## config.mk

```make
export PLATFORM = ihp-sg13g2
export DESIGN_NAME = lc4_dual_issue_sched
export DESIGN_NICKNAME = d
export VERILOG_FILES = /design/src/rtl/lc4_dual_issue_sched_pkg.sv /design/src/rtl/lc4_dual_issue_sched_hazard_chk.sv /design/src/rtl/lc4_dual_issue_sched.sv
export SDC_FILE = /design/constraint.sdc
export NUM_CORES = 1
export LEC_CHECK = 0
export BUFFER_PORTS_ARGS = -buffer_cell sg13g2_buf_2
export CORE_MARGIN = 20
export CORE_UTILIZATION = 50
export CTS_BUF_LIST = sg13g2_buf_8
export DETAILED_ROUTE_END_ITERATION = 10
export PLACE_DENSITY = 0.75
export SYNTH_ARGS = -nofsm -noshare
export SYNTH_HDL_FRONTEND = slang
export SYNTH_SLANG_ARGS = --single-unit
```

## constraint.sdc

```tcl
create_clock -name clk -period 2.2 [get_ports clk]
set_input_delay 0.66 -clock clk [delete_from_list [all_inputs] [get_ports clk]]
set_output_delay 0.66 -clock clk [all_outputs]
set_load 0.03 [all_outputs]
```

## src/rtl/lc4_dual_issue_sched_pkg.sv

```systemverilog
// Shared definitions for the LC4 dual-issue scheduler: stall-cause codes,
// load-latency bound and the packed scoreboard type.
package lc4_ss_pkg;

  localparam int LOAD_LAT_MAX = 3;
  localparam int NUM_REGS     = 8;

  typedef enum logic [1:0] {
    CAUSE_NONE     = 2'd0,
    CAUSE_LOAD_USE = 2'd1,
    CAUSE_DEP      = 2'd2,
    CAUSE_STRUCT   = 2'd3
  } stall_cause_e;

  typedef logic [NUM_REGS-1:0][1:0] busy_vec_t;

  // An enabled source is blocked while its scoreboard counter is non-zero.
  function automatic logic src_busy(input busy_vec_t busy, input logic [2:0] r, input logic en);
    return en && (busy[r] != 2'd0);
  endfunction

endpackage

```

## src/rtl/lc4_dual_issue_sched_hazard_chk.sv

```systemverilog
// Hazard check for one issue slot. FULL=0 gives the scoreboard-only check
// used by the older slot; FULL=1 adds intra-pair dependence and structural checks.
module lc4_hazard_chk
  import lc4_ss_pkg::*;
#(
  parameter bit FULL = 1'b1
) (
  input  busy_vec_t  i_busy,
  input  logic       i_vld,
  input  logic [2:0] i_rs,
  input  logic [2:0] i_rt,
  input  logic       i_rs_re,
  input  logic       i_rt_re,
  input  logic       i_is_mem,
  input  logic [2:0] i_old_rd,
  input  logic       i_old_rd_we,
  input  logic       i_old_is_mem,
  input  logic       i_old_is_br,
  output logic       o_hz_sb,
  output logic       o_hz_dep,
  output logic       o_hz_struct
);

  logic w_dep;
  logic w_struct;

  assign w_dep = i_old_rd_we &&
                 ((i_rs_re && (i_rs == i_old_rd)) || (i_rt_re && (i_rt == i_old_rd)));
  // A write-after-write on the same rd is deliberately not a hazard.
  assign w_struct = (i_old_is_mem && i_is_mem) || i_old_is_br;

  assign o_hz_sb     = i_vld && (src_busy(i_busy, i_rs, i_rs_re) || src_busy(i_busy, i_rt, i_rt_re));
  assign o_hz_dep    = FULL && i_vld && w_dep;
  assign o_hz_struct = FULL && i_vld && w_struct;

endmodule

```

## src/rtl/lc4_dual_issue_sched.sv

```systemverilog
// LC4 two-slot in-order issue scheduler with a load scoreboard.
// Optional performance counters are enabled with macro LC4_SS_PERF_CNT_EN.
module lc4_dual_issue_sched
  import lc4_ss_pkg::*;
#(
  parameter int LOAD_LAT = 1
) (
  input  logic        clk,
  input  logic        rst,
  input  logic        gwe,
  input  logic        i_flush,
  input  logic        i_vld_A,
  input  logic        i_vld_B,
  input  logic [2:0]  i_rs_A,
  input  logic [2:0]  i_rt_A,
  input  logic [2:0]  i_rd_A,
  input  logic [2:0]  i_rs_B,
  input  logic [2:0]  i_rt_B,
  input  logic [2:0]  i_rd_B,
  input  logic        i_rs_re_A,
  input  logic        i_rt_re_A,
  input  logic        i_rd_we_A,
  input  logic        i_rs_re_B,
  input  logic        i_rt_re_B,
  input  logic        i_rd_we_B,
  input  logic        i_is_mem_A,
  input  logic        i_is_load_A,
  input  logic        i_is_br_A,
  input  logic        i_is_mem_B,
  input  logic        i_is_load_B,
  input  logic        i_is_br_B,
  output logic        o_issue_A,
  output logic        o_issue_B,
  output logic [1:0]  o_advance,
  output logic [1:0]  o_stall_cause
`ifdef LC4_SS_PERF_CNT_EN
  ,
  output logic [31:0] o_cnt_dual,
  output logic [31:0] o_cnt_single,
  output logic [31:0] o_cnt_stall
`endif
);

  localparam logic [1:0] LAT_ENC = (LOAD_LAT > LOAD_LAT_MAX) ? 2'(LOAD_LAT_MAX) :
                                   (LOAD_LAT < 1)            ? 2'd1 : 2'(LOAD_LAT);

  busy_vec_t        r_busy;
  logic [NUM_REGS-1:0] w_set;
  logic             w_sb_A, w_dep_A, w_st_A;
  logic             w_sb_B, w_dep_B, w_st_B;
  logic             w_hz_A, w_hz_B;
  logic             w_issue_A, w_issue_B;
  stall_cause_e     w_cause;

  lc4_hazard_chk #(.FULL(1'b0)) u_chk_A (
    .i_busy       (r_busy),
    .i_vld        (i_vld_A),
    .i_rs         (i_rs_A),
    .i_rt         (i_rt_A),
    .i_rs_re      (i_rs_re_A),
    .i_rt_re      (i_rt_re_A),
    .i_is_mem     (i_is_mem_A),
    .i_old_rd     (3'd0),
    .i_old_rd_we  (1'b0),
    .i_old_is_mem (1'b0),
    .i_old_is_br  (1'b0),
    .o_hz_sb      (w_sb_A),
    .o_hz_dep     (w_dep_A),
    .o_hz_struct  (w_st_A)
  );

  lc4_hazard_chk #(.FULL(1'b1)) u_chk_B (
    .i_busy       (r_busy),
    .i_vld        (i_vld_B),
    .i_rs         (i_rs_B),
    .i_rt         (i_rt_B),
    .i_rs_re      (i_rs_re_B),
    .i_rt_re      (i_rt_re_B),
    .i_is_mem     (i_is_mem_B),
    .i_old_rd     (i_rd_A),
    .i_old_rd_we  (i_rd_we_A),
    .i_old_is_mem (i_is_mem_A),
    .i_old_is_br  (i_is_br_A),
    .o_hz_sb      (w_sb_B),
    .o_hz_dep     (w_dep_B),
    .o_hz_struct  (w_st_B)
  );

  assign w_hz_A = w_sb_A | w_dep_A | w_st_A;
  assign w_hz_B = w_sb_B | w_dep_B | w_st_B;

  // Reset forces all outputs low combinationally, not just at the next edge.
  assign w_issue_A = rst & i_vld_A & ~w_hz_A & ~i_flush;
  assign w_issue_B = w_issue_A & i_vld_B & ~w_hz_B;

  always_comb begin
    w_cause = CAUSE_NONE;
    if (!rst) begin
      w_cause = CAUSE_NONE;
    end else if (i_vld_A && !w_issue_A) begin
      if (w_sb_A)       w_cause = CAUSE_LOAD_USE;
      else if (w_dep_A) w_cause = CAUSE_DEP;
      else if (w_st_A)  w_cause = CAUSE_STRUCT;
      else              w_cause = CAUSE_NONE;
    end else if (w_issue_A && i_vld_B && !w_issue_B) begin
      if (w_sb_B)       w_cause = CAUSE_LOAD_USE;
      else if (w_dep_B) w_cause = CAUSE_DEP;
      else if (w_st_B)  w_cause = CAUSE_STRUCT;
      else              w_cause = CAUSE_NONE;
    end else begin
      w_cause = CAUSE_NONE;
    end
  end

  assign o_issue_A     = w_issue_A;
  assign o_issue_B     = w_issue_B;
  assign o_advance     = {1'b0, w_issue_A} + {1'b0, w_issue_B};
  assign o_stall_cause = w_cause;

  // Both slots loading the same rd simply OR into one set bit.
  always_comb begin
    w_set = '0;
    for (int r = 0; r < NUM_REGS; r++) begin
      w_set[r] = (w_issue_A && i_is_load_A && i_rd_we_A && (i_rd_A == 3'(r))) ||
                 (w_issue_B && i_is_load_B && i_rd_we_B && (i_rd_B == 3'(r)));
    end
  end

  always_ff @(posedge clk or negedge rst) begin
    if (!rst) begin
      r_busy <= '0;
    end else if (gwe) begin
      if (i_flush) begin
        r_busy <= '0;
      end else begin
        for (int r = 0; r < NUM_REGS; r++) begin
          if (w_set[r])                 r_busy[r] <= LAT_ENC;
          else if (r_busy[r] != 2'd0)   r_busy[r] <= r_busy[r] - 2'd1;
        end
      end
    end
  end

`ifdef LC4_SS_PERF_CNT_EN
  logic [31:0] r_cnt_dual;
  logic [31:0] r_cnt_single;
  logic [31:0] r_cnt_stall;

  // Stall cycles are counted only when there was an instruction waiting.
  always_ff @(posedge clk or negedge rst) begin
    if (!rst) begin
      r_cnt_dual   <= 32'd0;
      r_cnt_single <= 32'd0;
      r_cnt_stall  <= 32'd0;
    end else if (gwe) begin
      case (o_advance)
        2'd2:    r_cnt_dual   <= r_cnt_dual + 32'd1;
        2'd1:    r_cnt_single <= r_cnt_single + 32'd1;
        2'd0:    if (i_vld_A) r_cnt_stall <= r_cnt_stall + 32'd1;
        default: r_cnt_dual   <= r_cnt_dual;
      endcase
    end
  end

  assign o_cnt_dual   = r_cnt_dual;
  assign o_cnt_single = r_cnt_single;
  assign o_cnt_stall  = r_cnt_stall;
`endif

endmodule

```

==> results of run 1 <==
metrics by stage:
stage	power (mW)	hold slack [ns]	utilization [%]	cell area, um2
global placement	0.5559	0.3371	64.83	3260
global route	0.8623	0.3674	73.56	3700
floorplan	0.5069	0.3142	-	2818
finish	0.8263	0.3456	73.56	3700
CTS	0.8142	0.3419	70.02	3522
detailed placement	0.5584	0.3359	64.83	3260
where the power goes:
group / switching [mW] / total, mW / internal, mW
combinational: 0.0892 / 0.170 / 0.0806
sequential: 0.00888 / 0.413 / 0.404
clock: 0.0765 / 0.243 / 0.167
total: 0.175 / 0.826 / 0.652
final timing paths:
kind / startpoint / endpoint / slack [ns]
worst max-delay path: i_rs_B[1] / o_advance[0] / -0.10
worst min-delay path: r_busy[12]$_DFFE_PN0P_ / r_busy[12]$_DFFE_PN0P_ / 0.35
worst max register to register: r_busy[14]$_DFFE_PN0P_ / r_busy[11]$_DFFE_PN0P_ / 0.50
worst min register to register: r_busy[12]$_DFFE_PN0P_ / r_busy[12]$_DFFE_PN0P_ / 0.35
max in group asynchronous: rst / r_busy[13]$_DFFE_PN0P_ / 1.20
min in group asynchronous: rst / r_busy[15]$_DFFE_PN0P_ / 0.94
layout by cell type, fill, tap and decap left out, drive strengths merged, types with 5 or more instances in the layout:
master | synthesis | routed
nor2b | 13 | 13
a21o | 8 | 8
inv | 17 | 17
nand2 | 12 | 12
o21ai | 17 | 17
nor4 | 8 | 8
nand4 | 12 | 12
and2 | 5 | 5
buf | 8 | 75
nand2b | 6 | 6
dfrbpq | 16 | 16
a21oi | 32 | 32
xnor2 | 6 | 6
nand3b | 8 | 8
nor2 | 22 | 22
nor3 | 8 | 8
a221oi | 14 | 14
logic make-up (layout without fill, tap and decap cells):
logic type | after synthesis | count (layout) | synth area share [%]
XOR/XNOR | 6 | 6 | 3.139
AND/OR/NAND/NOR | 98 | 98 | 34.14
AO/OA/AOI/OAI | 71 | 71 | 27.01
buffers and inverters | 25 | 92 | 7.456
flip-flops | 16 | 16 | 28.25
worst max-delay path: cells and delay by family:
kind	cells	cell delay [ns]
AO/OA/AOI/OAI	3	0.28
AND/OR/NAND/NOR	2	0.39
buffers and inverters	4	0.30
synthesized netlist by cell type, drive strengths merged:
cell type / count
xnor2: 6
nor2: 22
nor4: 8
inv: 17
and2: 5
buf: 8
nor3: 8
o21ai: 17
dfrbpq: 16
nor2b: 13
nand4: 12
nand3b: 8
a221oi: 14
a21o: 8
nand2b: 6
nand2: 12
and4: 4
a21oi: 32
layer usage:
metal | track usage, % | vias to the layer above
Metal1 | - | 940
Metal5 | 0 | -
Metal2 | 20.10 | 827
Metal4 | 0 | 2
Metal3 | 11.00 | 70
final cells by class:
cell class	instances	area [um2]
fill	233	1330
sequential	16	783.8
multi-input combinational	175	1887
clock buffer	5	117.9
timing repair buffer	70	816.5
inverter	17	94.35
repair_timing:
action	CTS	global route
endpoints found under the setup margin	6	6
setup buffers	0	4
pin swaps	16	13
resized for setup	20	21
==> summary.md, run 1 <==
| Metric | Value |
|---|---|
| Num CTS Buffers | 5 |
| Status | complete, but fails checks |
| Number of placed I/O pins | 42 |
| CP cell instances | buf_16 > buf_2 > a21oi_1 > o21ai_1 > and4_1 > and4_1 > buf_1 > a21oi_2 > buf_8 |
| Core ar. | slightly above 5000 um2 |
| Syn Nets | ~250 |
| Largest buffer count on any clock path | 2 |
| Initial drt markers | around 130 |
| Antenna viol nets, final | 0 |
| Cell Count, Final, Fillers Out | 283 |
| Remaining DRCs | 0 |
| RSZ-0062 raised after global routing | true |
| Hold Vio Cnt, Final | 0 |
| Failing checks | negative setup slack |
| Worst Path Arrival | about 1.6 ns |
| Seq/Total Area, Yosys | between 20 and 30% |
| Setup TNS | -0.3991 ns |
| Pre-CTS setup slack | -0.1107 ns |
| Hold Path Stages | 2 |
| Reg2reg path depth | 10 |
| Crit share post-route | 104.6% |
| Period minus WS final | between 2 and 2.5 ns |
| 1st-pass router iterations | 4 |
| Drt total wl | 6845 um |
| Ratio of cells with drive above 1 in the final layout | a little over a quarter |
| Clock Latency Late Sink | ~0.14 ns |
| CP Max Fanout | 6 |
| Max Freq | 434.7 MHz |
| GRT overflow | 0 |
| Placed cell count | between 200 and 300 |
| Largest cells by area after synthesis | dfrbpq_1, a21oi_1, a221oi_1, o21ai_1, nand4_1 |
| Leak | roughly 110 nW |
| Clk sink count | 16 |
| Cell mode on critical path | and4_1 |
| Power density over the cells | between 200 and 250 nW/um2 |
| Biggest registers after layout | r_busy (16) |
| Max FFs per register | 16 |
| Avg Synthesized Cell Area | 12.84 um2 |
| CTS tree | done |
| Final worst slack | -0.1006 ns |
| Final net count | 321 |
| Slew Limit Fails | 0 |
| Clock-pin slew on the worst setup and hold paths | approximately 0.020 ns |
| CP max stage cell | and4_1 |
| CP required | approximately 1.5 ns |
| Port buffer count | 40 |
| Synthesized area | ~2800 um2 |
| Core Rows | 18 |
| Worst clock skew | about 0.0012 ns |
| Initial antenna violation count | 0 |
| Yosys Warn Count | 1 |
| Area leader, netlist | dfrbpq_1 |
| Drt wl/cell | approximately 24 um |
| Die width | about 110 um |
| Cts hold-fix bufs | 0 |
| Netlist cell types | 22 |
| Metal4 wire length | 382 um |
| Top sig layer | Metal5 |
| Final setup vio count | 5 |
| Startpoint Class | input pin |
| Slew of the pin with the lowest slew margin | about 0.28 ns |
| Final HPWL DP | 5507 um |
| Worst setup EP type | output port |
| Antenna fix cells | 0 |
| GPL Wtd Cong | approximately 0.46 |
| CTS Root Cell | buf_8 |
| Max incr delay on CP | roughly 0.2 ns |
| Die height | between 100 and 150 um |
| Metal3 wire len | 2648 um |
| Worst slew margin | ~90% |
| Hold Crit Class | flop to flop |
| Share of the synthesized area in the top cell type | approximately 28% |
| Largest net degree at the start of global routing | 9 |
| Overall routing resource usage | under 10% |
| Vias after detailed routing | 1,839 |
| # Taps | 0 |
| Max-fanout violation count | 0 |
| Crit path kind | input pin to output port |
| First-pass GRT wire length | ~11,000 um |
| Mapped Cells | 216 |
| Post-synthesis register bit count | 16 |
| DRT Metal2 WL | between 3000 and 4000 um |
| Worst vdd ir | between 2 and 2.5 mV |
| Initial Util | approximately 55% |
| Max H-tree Level | 2 |
| Layout area overhead | 33.36% |
| Max-cap violation count | 0 |
| Top reg by flops | r_busy |
| Die area | 13,110 um2 |
| Vias/cell | 6.498 |
| Vias in the first global route | 1,789 |
No activity file was read; power rests on OpenSTA's default activity.
==> run 2, diff against run 1 <==
--- a/config.mk
+++ b/config.mk
@@ -10,7 +10,7 @@
 export CORE_UTILIZATION = 50
 export CTS_BUF_LIST = sg13g2_buf_8
 export DETAILED_ROUTE_END_ITERATION = 10
-export PLACE_DENSITY = 0.75
+export PLACE_DENSITY = 0.78
 export SYNTH_ARGS = -nofsm -noshare
 export SYNTH_HDL_FRONTEND = slang
 export SYNTH_SLANG_ARGS = --single-unit
==> constraint.sdc (replaced) <==
create_clock -name clk -period 2.1 [get_ports clk]
set_input_delay 0.63 -clock clk [delete_from_list [all_inputs] [get_ports clk]]
set_output_delay 0.63 -clock clk [all_outputs]
set_load 0.03 [all_outputs]
==> summary.md, run 2 (synthesis gave the netlist of run 1 again) <==
| Metric | Value |
|---|---|
| Status | complete, but fails checks |
| Failing checks | negative setup slack |
| Slew of the pin with the lowest slew margin | 0.2362 ns (-0.03898 ns) |
| CP max stage cell | and4_1 |
| Antenna fix cells | 0 (unchanged) |
| Placed cell area | 3241 um2 (-0.61%) |
| Cell internal pwr | 0.6802 mW (+4.4%) |
| Final net count | 319 (-0.62%) |
| Final Instance Area | 3658 um2 (-1.1%) |
| Worst vdd ir | 2.430 mV (+6.0%) |
| Worst Path Arrival | 1.61 ns (-0.03 ns) |
| 1st-pass router iterations | 4 (unchanged) |
| Die height | 114.5 um (unchanged) |
| Metal4 GRT Util | 0% (unchanged) |
| Die width | 114.5 um (unchanged) |
| Slew Limit Fails | 0 (unchanged) |
| GR peak layer | Metal2 |
| GR Metal3 Demand/Resource | 11.99% (+0.99 points) |
| Vias after detailed routing | 1,758 (-4.4%) |
| Vias in the first global route | 1,817 (+1.6%) |
| Initial Util | 55.16% (unchanged) |
| RSZ-0062 raised after global routing | true |
| Crit path kind | input pin to output port |
| CP Max Fanout | 6 (unchanged) |
| Metal4 wire length | 204 um (-47%) |
| Sw Pwr | 0.1778 mW (+1.9%) |
| Remaining DRCs | 0 (unchanged) |
| Max-cap violation count | 0 (unchanged) |
| Overall routing resource usage | 7.280% (-0.21 points) |
| Worst clock skew | 0.001496 ns (+0.0003173 ns) |
| Vias/cell | 6.256 (-3.7%) |
| Max H-tree Level | 2 (unchanged) |
| Ratio of cells with drive above 1 in the final layout | 25.62% (-1.6 points) |
| Clk sink count | 16 (unchanged) |
| Layout area overhead | 31.85% |
| Final setup vio count | 6 (+1) |
| CTS Root Cell | buf_8 |
| Core ar. | 5030 um2 (unchanged) |
| Fin util | 72.73% (-0.83 points) |
| Clock Latency Late Sink | 0.14 ns (about the same) |
| Cts hold-fix bufs | 0 (unchanged) |
| Top reg by flops | r_busy |
| Antenna viol nets, final | 0 (unchanged) |
| Grt Metal2 use | 17.82% (-2.3 points) |
| Crit share post-route | 106.5% |
| Max Freq | 447.0 MHz |
| Drt total wl | 6532 um (-4.6%) |
| Final HPWL DP | 5180 um (-5.9%) |
| Core Rows | 18 (unchanged) |
| Clock-pin slew on the worst setup and hold paths | 0.02 ns (about the same) |
| GPL Wtd Cong | 0.5595 (+21%) |
| Power share of the clock group | 29.4% (about the same) |
| Hold Vio Cnt, Final | 0 (unchanged) |
| Startpoint Class | input pin |
| Initial antenna violation count | 0 (unchanged) |
| Commonest non-fill, non-tap cell in the layout | a21oi_1 |
| Initial drt markers | 131 (+3.1%) |
| Biggest registers after layout | r_busy (16) |
| Min Hold Slack | 0.3445 ns (-0.001063 ns) |
| Gate power share | 20.1% (-0.5 points) |
| Largest net degree at the start of global routing | 9 (unchanged) |
| Max-fanout violation count | 0 (unchanged) |
| Period minus WS final | between 2 and 2.5 ns |
| Power density over the cells | 234.6 nW/um2 (+5.0%) |
| # Taps | 0 (unchanged) |
| Leak | 112.6 nW (+0.56%) |
| Die area | 13,110 um2 (unchanged) |
| Final worst slack | -0.1372 ns (-0.03655 ns) |
| CP cell instances | buf_4 > nor2b_2 > a221oi_1 > o21ai_1 > and4_1 > and4_1 > nor2b_2 > buf_8 |
| Hold Crit Class | flop to flop |
| Pre-CTS setup slack | -0.1299 ns (-0.01920 ns) |
| GRT overflow | 0 (unchanged) |
| Num CTS Buffers | 5 (unchanged) |
| Number of placed I/O pins | 42 (unchanged) |
| Most frequent cells in the layout | a21oi_1, buf_2, buf_1 |
| Largest buffer count on any clock path | 2 (unchanged) |
| Switching Share | 20.72% (-0.40 points) |
| Drt wl/cell | 23.25 um (-3.9%) |
| CP delay by family, top | simple AND/OR/NAND/NOR gates |
| First-pass GRT wire length | 10,560 um (-1.5%) |
| CTS tree | done |
| Worst setup EP type | output port |
| CP required | 1.47 ns (-0.07 ns) |
| CP bufs+invs | 2 (-2) |
| Max incr delay on CP | 0.22 ns (+0.02 ns) |
| DRT Metal2 WL | 3339 um (-12%) |
| Metal3 wire len | 2989 um (+13%) |
| Port buffer count | 40 (unchanged) |
| Worst slew margin | 90.58% (+1.6 points) |
| Max FFs per register | 16 (unchanged) |
| Seq pwr share | 50.4% (+0.4 points) |
run 2: worst paths after layout:
kind,start,endpoint,slack [ns],cells after the start
worst min register to register,r_busy[12]$_DFFE_PN0P_,r_busy[12]$_DFFE_PN0P_,0.34,2
worst max-delay path,i_rs_A[2],o_stall_cause[1],-0.14,8
worst min-delay path,r_busy[12]$_DFFE_PN0P_,r_busy[12]$_DFFE_PN0P_,0.34,2
worst max register to register,r_busy[0]$_DFFE_PN0P_,r_busy[13]$_DFFE_PN0P_,0.39,10
max in group asynchronous,rst,r_busy[9]$_DFFE_PN0P_,0.91,3
min in group asynchronous,rst,r_busy[10]$_DFFE_PN0P_,0.73,1
run 2: power groups by stage:
stage,clock network (mW),logic [mW],registers [mW]
after floorplan,0,0.0978,0.433
after global placement,0,0.145,0.435
after detailed placement,0,0.146,0.435
after CTS,0.257,0.159,0.433
after global routing,0.268,0.189,0.434
final,0.252,0.173,0.433
run 2: repair_timing:
item                                    4_1_cts  5_1_grt
setup buffers                                 1        2
pin swaps                                    12       15
endpoints found under the setup margin        6        6
resized for setup                            20       15
run 2: layout make-up:
type                    count  area, um2
multi-input cells         175       1869
fillers                   247       1372
repair buffers             68      794.7
flip-flops and latches     16      783.8
clock buffers               5      117.9
inverters                  17      92.53
run 2: worst min-delay path, stage by stage, from the launching register on:
cell	delay (ns)
dfrbpq_1	0.20
a21oi_1	0.08
a21oi_1	0.03
run 2: routing by layer:
metal	share of wire [%]	up-vias
Metal2	51	774
Metal1	-	939
Metal3	46	45
Metal5	0	-
Metal4	3.1	0
run 2: per-stage QoR:
stage / TNS [ns] / cells / power [mW]
final: -0.5158 / 281 / 0.8581
after global routing: -0.9258 / 281 / 0.8906
after CTS: -0.3699 / 280 / 0.8483
after detailed placement: -0.5894 / 274 / 0.5818
after global placement: -0.5661 / 274 / 0.5802
after floorplan: -0.1625 / 216 / 0.5311
==> run 3, diff against run 2 <==
--- a/config.mk
+++ b/config.mk
@@ -10,7 +10,7 @@
 export CORE_UTILIZATION = 50
 export CTS_BUF_LIST = sg13g2_buf_8
 export DETAILED_ROUTE_END_ITERATION = 10
-export PLACE_DENSITY = 0.78
+export PLACE_DENSITY = 0.75
 export SYNTH_ARGS = -nofsm -noshare
 export SYNTH_HDL_FRONTEND = slang
 export SYNTH_SLANG_ARGS = --single-unit
==> constraint.sdc (replaced) <==
create_clock -name clk -period 2.9 [get_ports clk]
set_input_delay 0.87 -clock clk [delete_from_list [all_inputs] [get_ports clk]]
set_output_delay 0.87 -clock clk [all_outputs]
set_load 0.03 [all_outputs]
==> summary.md, run 3 (synthesis gave the netlist of run 1 again) <==
| Metric | Value |
|---|---|
| Vias after detailed routing | 1,726 (-1.8%) |
| CTS tree | done |
| Largest buffer count on any clock path | 2 (unchanged) |
| Worst reg2reg startpoint | r_busy[12]$_DFFE_PN0P_ |
| Drt total wl | 6404 um (-2.0%) |
| Min Hold Slack | 0.3547 ns (+0.01018 ns) |
| Hold Path Stages | 2 (unchanged) |
| Top reg by flops | r_busy |
| Ratio of cells with drive above 1 in the final layout | 20.68% (-4.9 points) |
| Initial antenna violation count | 0 (unchanged) |
| CP cell instances | buf_2 > nor2b_2 > a221oi_1 > o21ai_1 > and4_1 > and4_1 > nor2b_1 > buf_2 |
| Max FFs per register | 16 (unchanged) |
| Cts hold-fix bufs | 0 (unchanged) |
| Overall routing resource usage | 7.199% (-0.081 points) |
| Max Freq | ~360 MHz |
| Slew Limit Fails | 0 (unchanged) |
| Startpoint Class | input pin |
| Clock-pin slew on the worst setup and hold paths | 0.02 ns (about the same) |
| Final HPWL DP | 5272 um (+1.8%) |
| RSZ-0062 raised after global routing | false |
| Max H-tree Level | 2 (unchanged) |
| Layout area overhead | 16.68% |
| CP required | 2.03 ns (+0.56 ns) |
| Die area | 13,110 um2 (unchanged) |
| Initial drt markers | 92 (-30%) |
| Period minus WS final | approximately 2.7 ns |
| Final net count | 304 (-4.7%) |
| CP delay by family, top | simple AND/OR/NAND/NOR gates |
| Commonest non-fill, non-tap cell in the layout | buf_2 |
| Switching Share | 20.83% (+0.11 points) |
| Core Rows | 18 (unchanged) |
| Initial Util | 55.16% (unchanged) |
| CP bufs+invs | 2 (unchanged) |
| CP max stage cell | and4_1 |
| Leak | 125.5 nW (+11%) |
| Die height | 114.5 um (unchanged) |
| Max incr delay on CP | 0.21 ns (about the same) |
| Port buffer count | 40 (unchanged) |
| Max-cap violation count | 0 (unchanged) |
| Crit share post-route | around 95% |
| GRT overflow | 0 (unchanged) |
| Gate power share | 17.4% (-2.7 points) |
| Post-CTS Setup Inserts | 0 (-1) |
| Die width | 114.5 um (unchanged) |
| Hold Path Origin | r_busy[12]$_DFFE_PN0P_ |
| Most frequent cells in the layout | buf_2, a21oi_1, o21ai_1, inv_1 |
| Status | finished, final reports clean |
| Largest net degree at the start of global routing | 9 (unchanged) |
| CP Max Fanout | 7 (+1) |
| Power share of the clock group | 30.4% (+1.0 points) |
| Core ar. | 5030 um2 (unchanged) |
| # Taps | 0 (unchanged) |
| Worst slew margin | 89.29% (-1.3 points) |
| 1st-pass router iterations | 4 (unchanged) |
| Worst setup EP type | output port |
| Register-to-register setup slack | 1.20 ns (+0.81 ns) |
| First-pass GRT wire length | 10,360 um (-1.9%) |
| Antenna viol nets, final | 0 (unchanged) |
| CTS Root Cell | buf_8 |
| Reg2reg path depth | 9 (-1) |
| Drt wl/cell | 24.08 um (+3.6%) |
| Setup TNS | 0 ns (+0.5158 ns) |
| Clock Latency Late Sink | 0.14 ns (about the same) |
| Biggest registers after layout | r_busy (16) |
| Hold Vio Cnt, Final | 0 (unchanged) |
| Vias/cell | 6.489 (+3.7%) |
| Worst vdd ir | 1.946 mV (-20%) |
| Antenna fix cells | 0 (unchanged) |
| Power density over the cells | 185.5 nW/um2 (-21%) |
| Reg-to-Reg End | r_busy[7]$_DFFE_PN0P_ |
| Remaining DRCs | 0 (unchanged) |
| Sw Pwr | 0.1251 mW (-30%) |
| Max-fanout violation count | 0 (unchanged) |
| Slew of the pin with the lowest slew margin | 0.2685 ns (+0.03229 ns) |
| End of the worst hold path | r_busy[12]$_DFFE_PN0P_ |
| Seq pwr share | 52.1% (+1.7 points) |
| Worst clock skew | 0.001867 ns (+0.0003706 ns) |
| Clk sink count | 16 (unchanged) |
| Number of placed I/O pins | 42 (unchanged) |
| Final setup vio count | 0 (-6) |
| Cell internal pwr | 0.4753 mW (-30%) |
| Worst Path Arrival | 1.88 ns (+0.27 ns) |
| Vias in the first global route | 1,756 (-3.4%) |
| Hold Crit Class | flop to flop |
| GPL Wtd Cong | 0.5598 (about the same) |
| Num CTS Buffers | 5 (unchanged) |
| Post-CTS sizing | 0 (-100%) |
| Crit path kind | input pin to output port |
## run 3: power groups by stage
stage	Sequential [mW]	Combinational (mW)	Clock, mW
6_report	0.313	0.105	0.183
5_1_grt	0.314	0.115	0.194
3_5_place_dp	0.315	0.102	0
3_3_place_gp	0.315	0.101	0
2_1_floorplan	0.314	0.0698	0
4_1_cts	0.313	0.103	0.186
## run 3: worst register-to-register path: cells and delay by family (launching register included)
family	cells	stage delay, ns
buf+inv	3	0.45
simple gates	3	0.58
compound gates	3	0.37
flops	1	0.20
## run 3: per-stage QoR
| stage | worst slack [ns] | area (um2) | power, mW | utilization (%) | cells |
|---|---|---|---|---|---|
| floorplan | 0.1329 | 2774 | 0.3833 | - | 216 |
| global placement | 0.1771 | 3119 | 0.4163 | 62.01 | 261 |
| detailed placement | 0.1789 | 3119 | 0.4172 | 62.01 | 261 |
| CTS | 0.1704 | 3237 | 0.6016 | 64.36 | 266 |
| global route | 0.05260 | 3237 | 0.6224 | 64.36 | 266 |
| finish | 0.1501 | 3237 | 0.6005 | 64.36 | 266 |
## run 3: final cells by class
type / count / area, um2
inverters: 17 / 92.53
multi-input cells: 175 / 1784
fillers: 290 / 1793
clock buffers: 5 / 117.9
repair buffers: 53 / 459.0
flip-flops and latches: 16 / 783.8
## run 3: how the worst max path moves through the flow
stage / start / to / cells past startpoint
CTS: i_rs_B[1] / o_stall_cause[1] / 8
finish: i_rs_B[1] / o_stall_cause[1] / 8
global placement: i_rs_B[1] / o_stall_cause[1] / 8
detailed placement: i_rs_B[1] / o_stall_cause[1] / 8
global route: i_rt_B[0] / o_stall_cause[1] / 8
floorplan: i_rs_B[1] / o_advance[1] / 8
## run 3: routing by layer
layer,part of all wire [%],global-route usage (%),wire length [um],up-vias
Metal2,51,17.15,3242,784
Metal1,-,-,-,907
Metal5,0,0,0,-
Metal4,1.6,0.03736,101,0
Metal3,48,12.19,3059,35
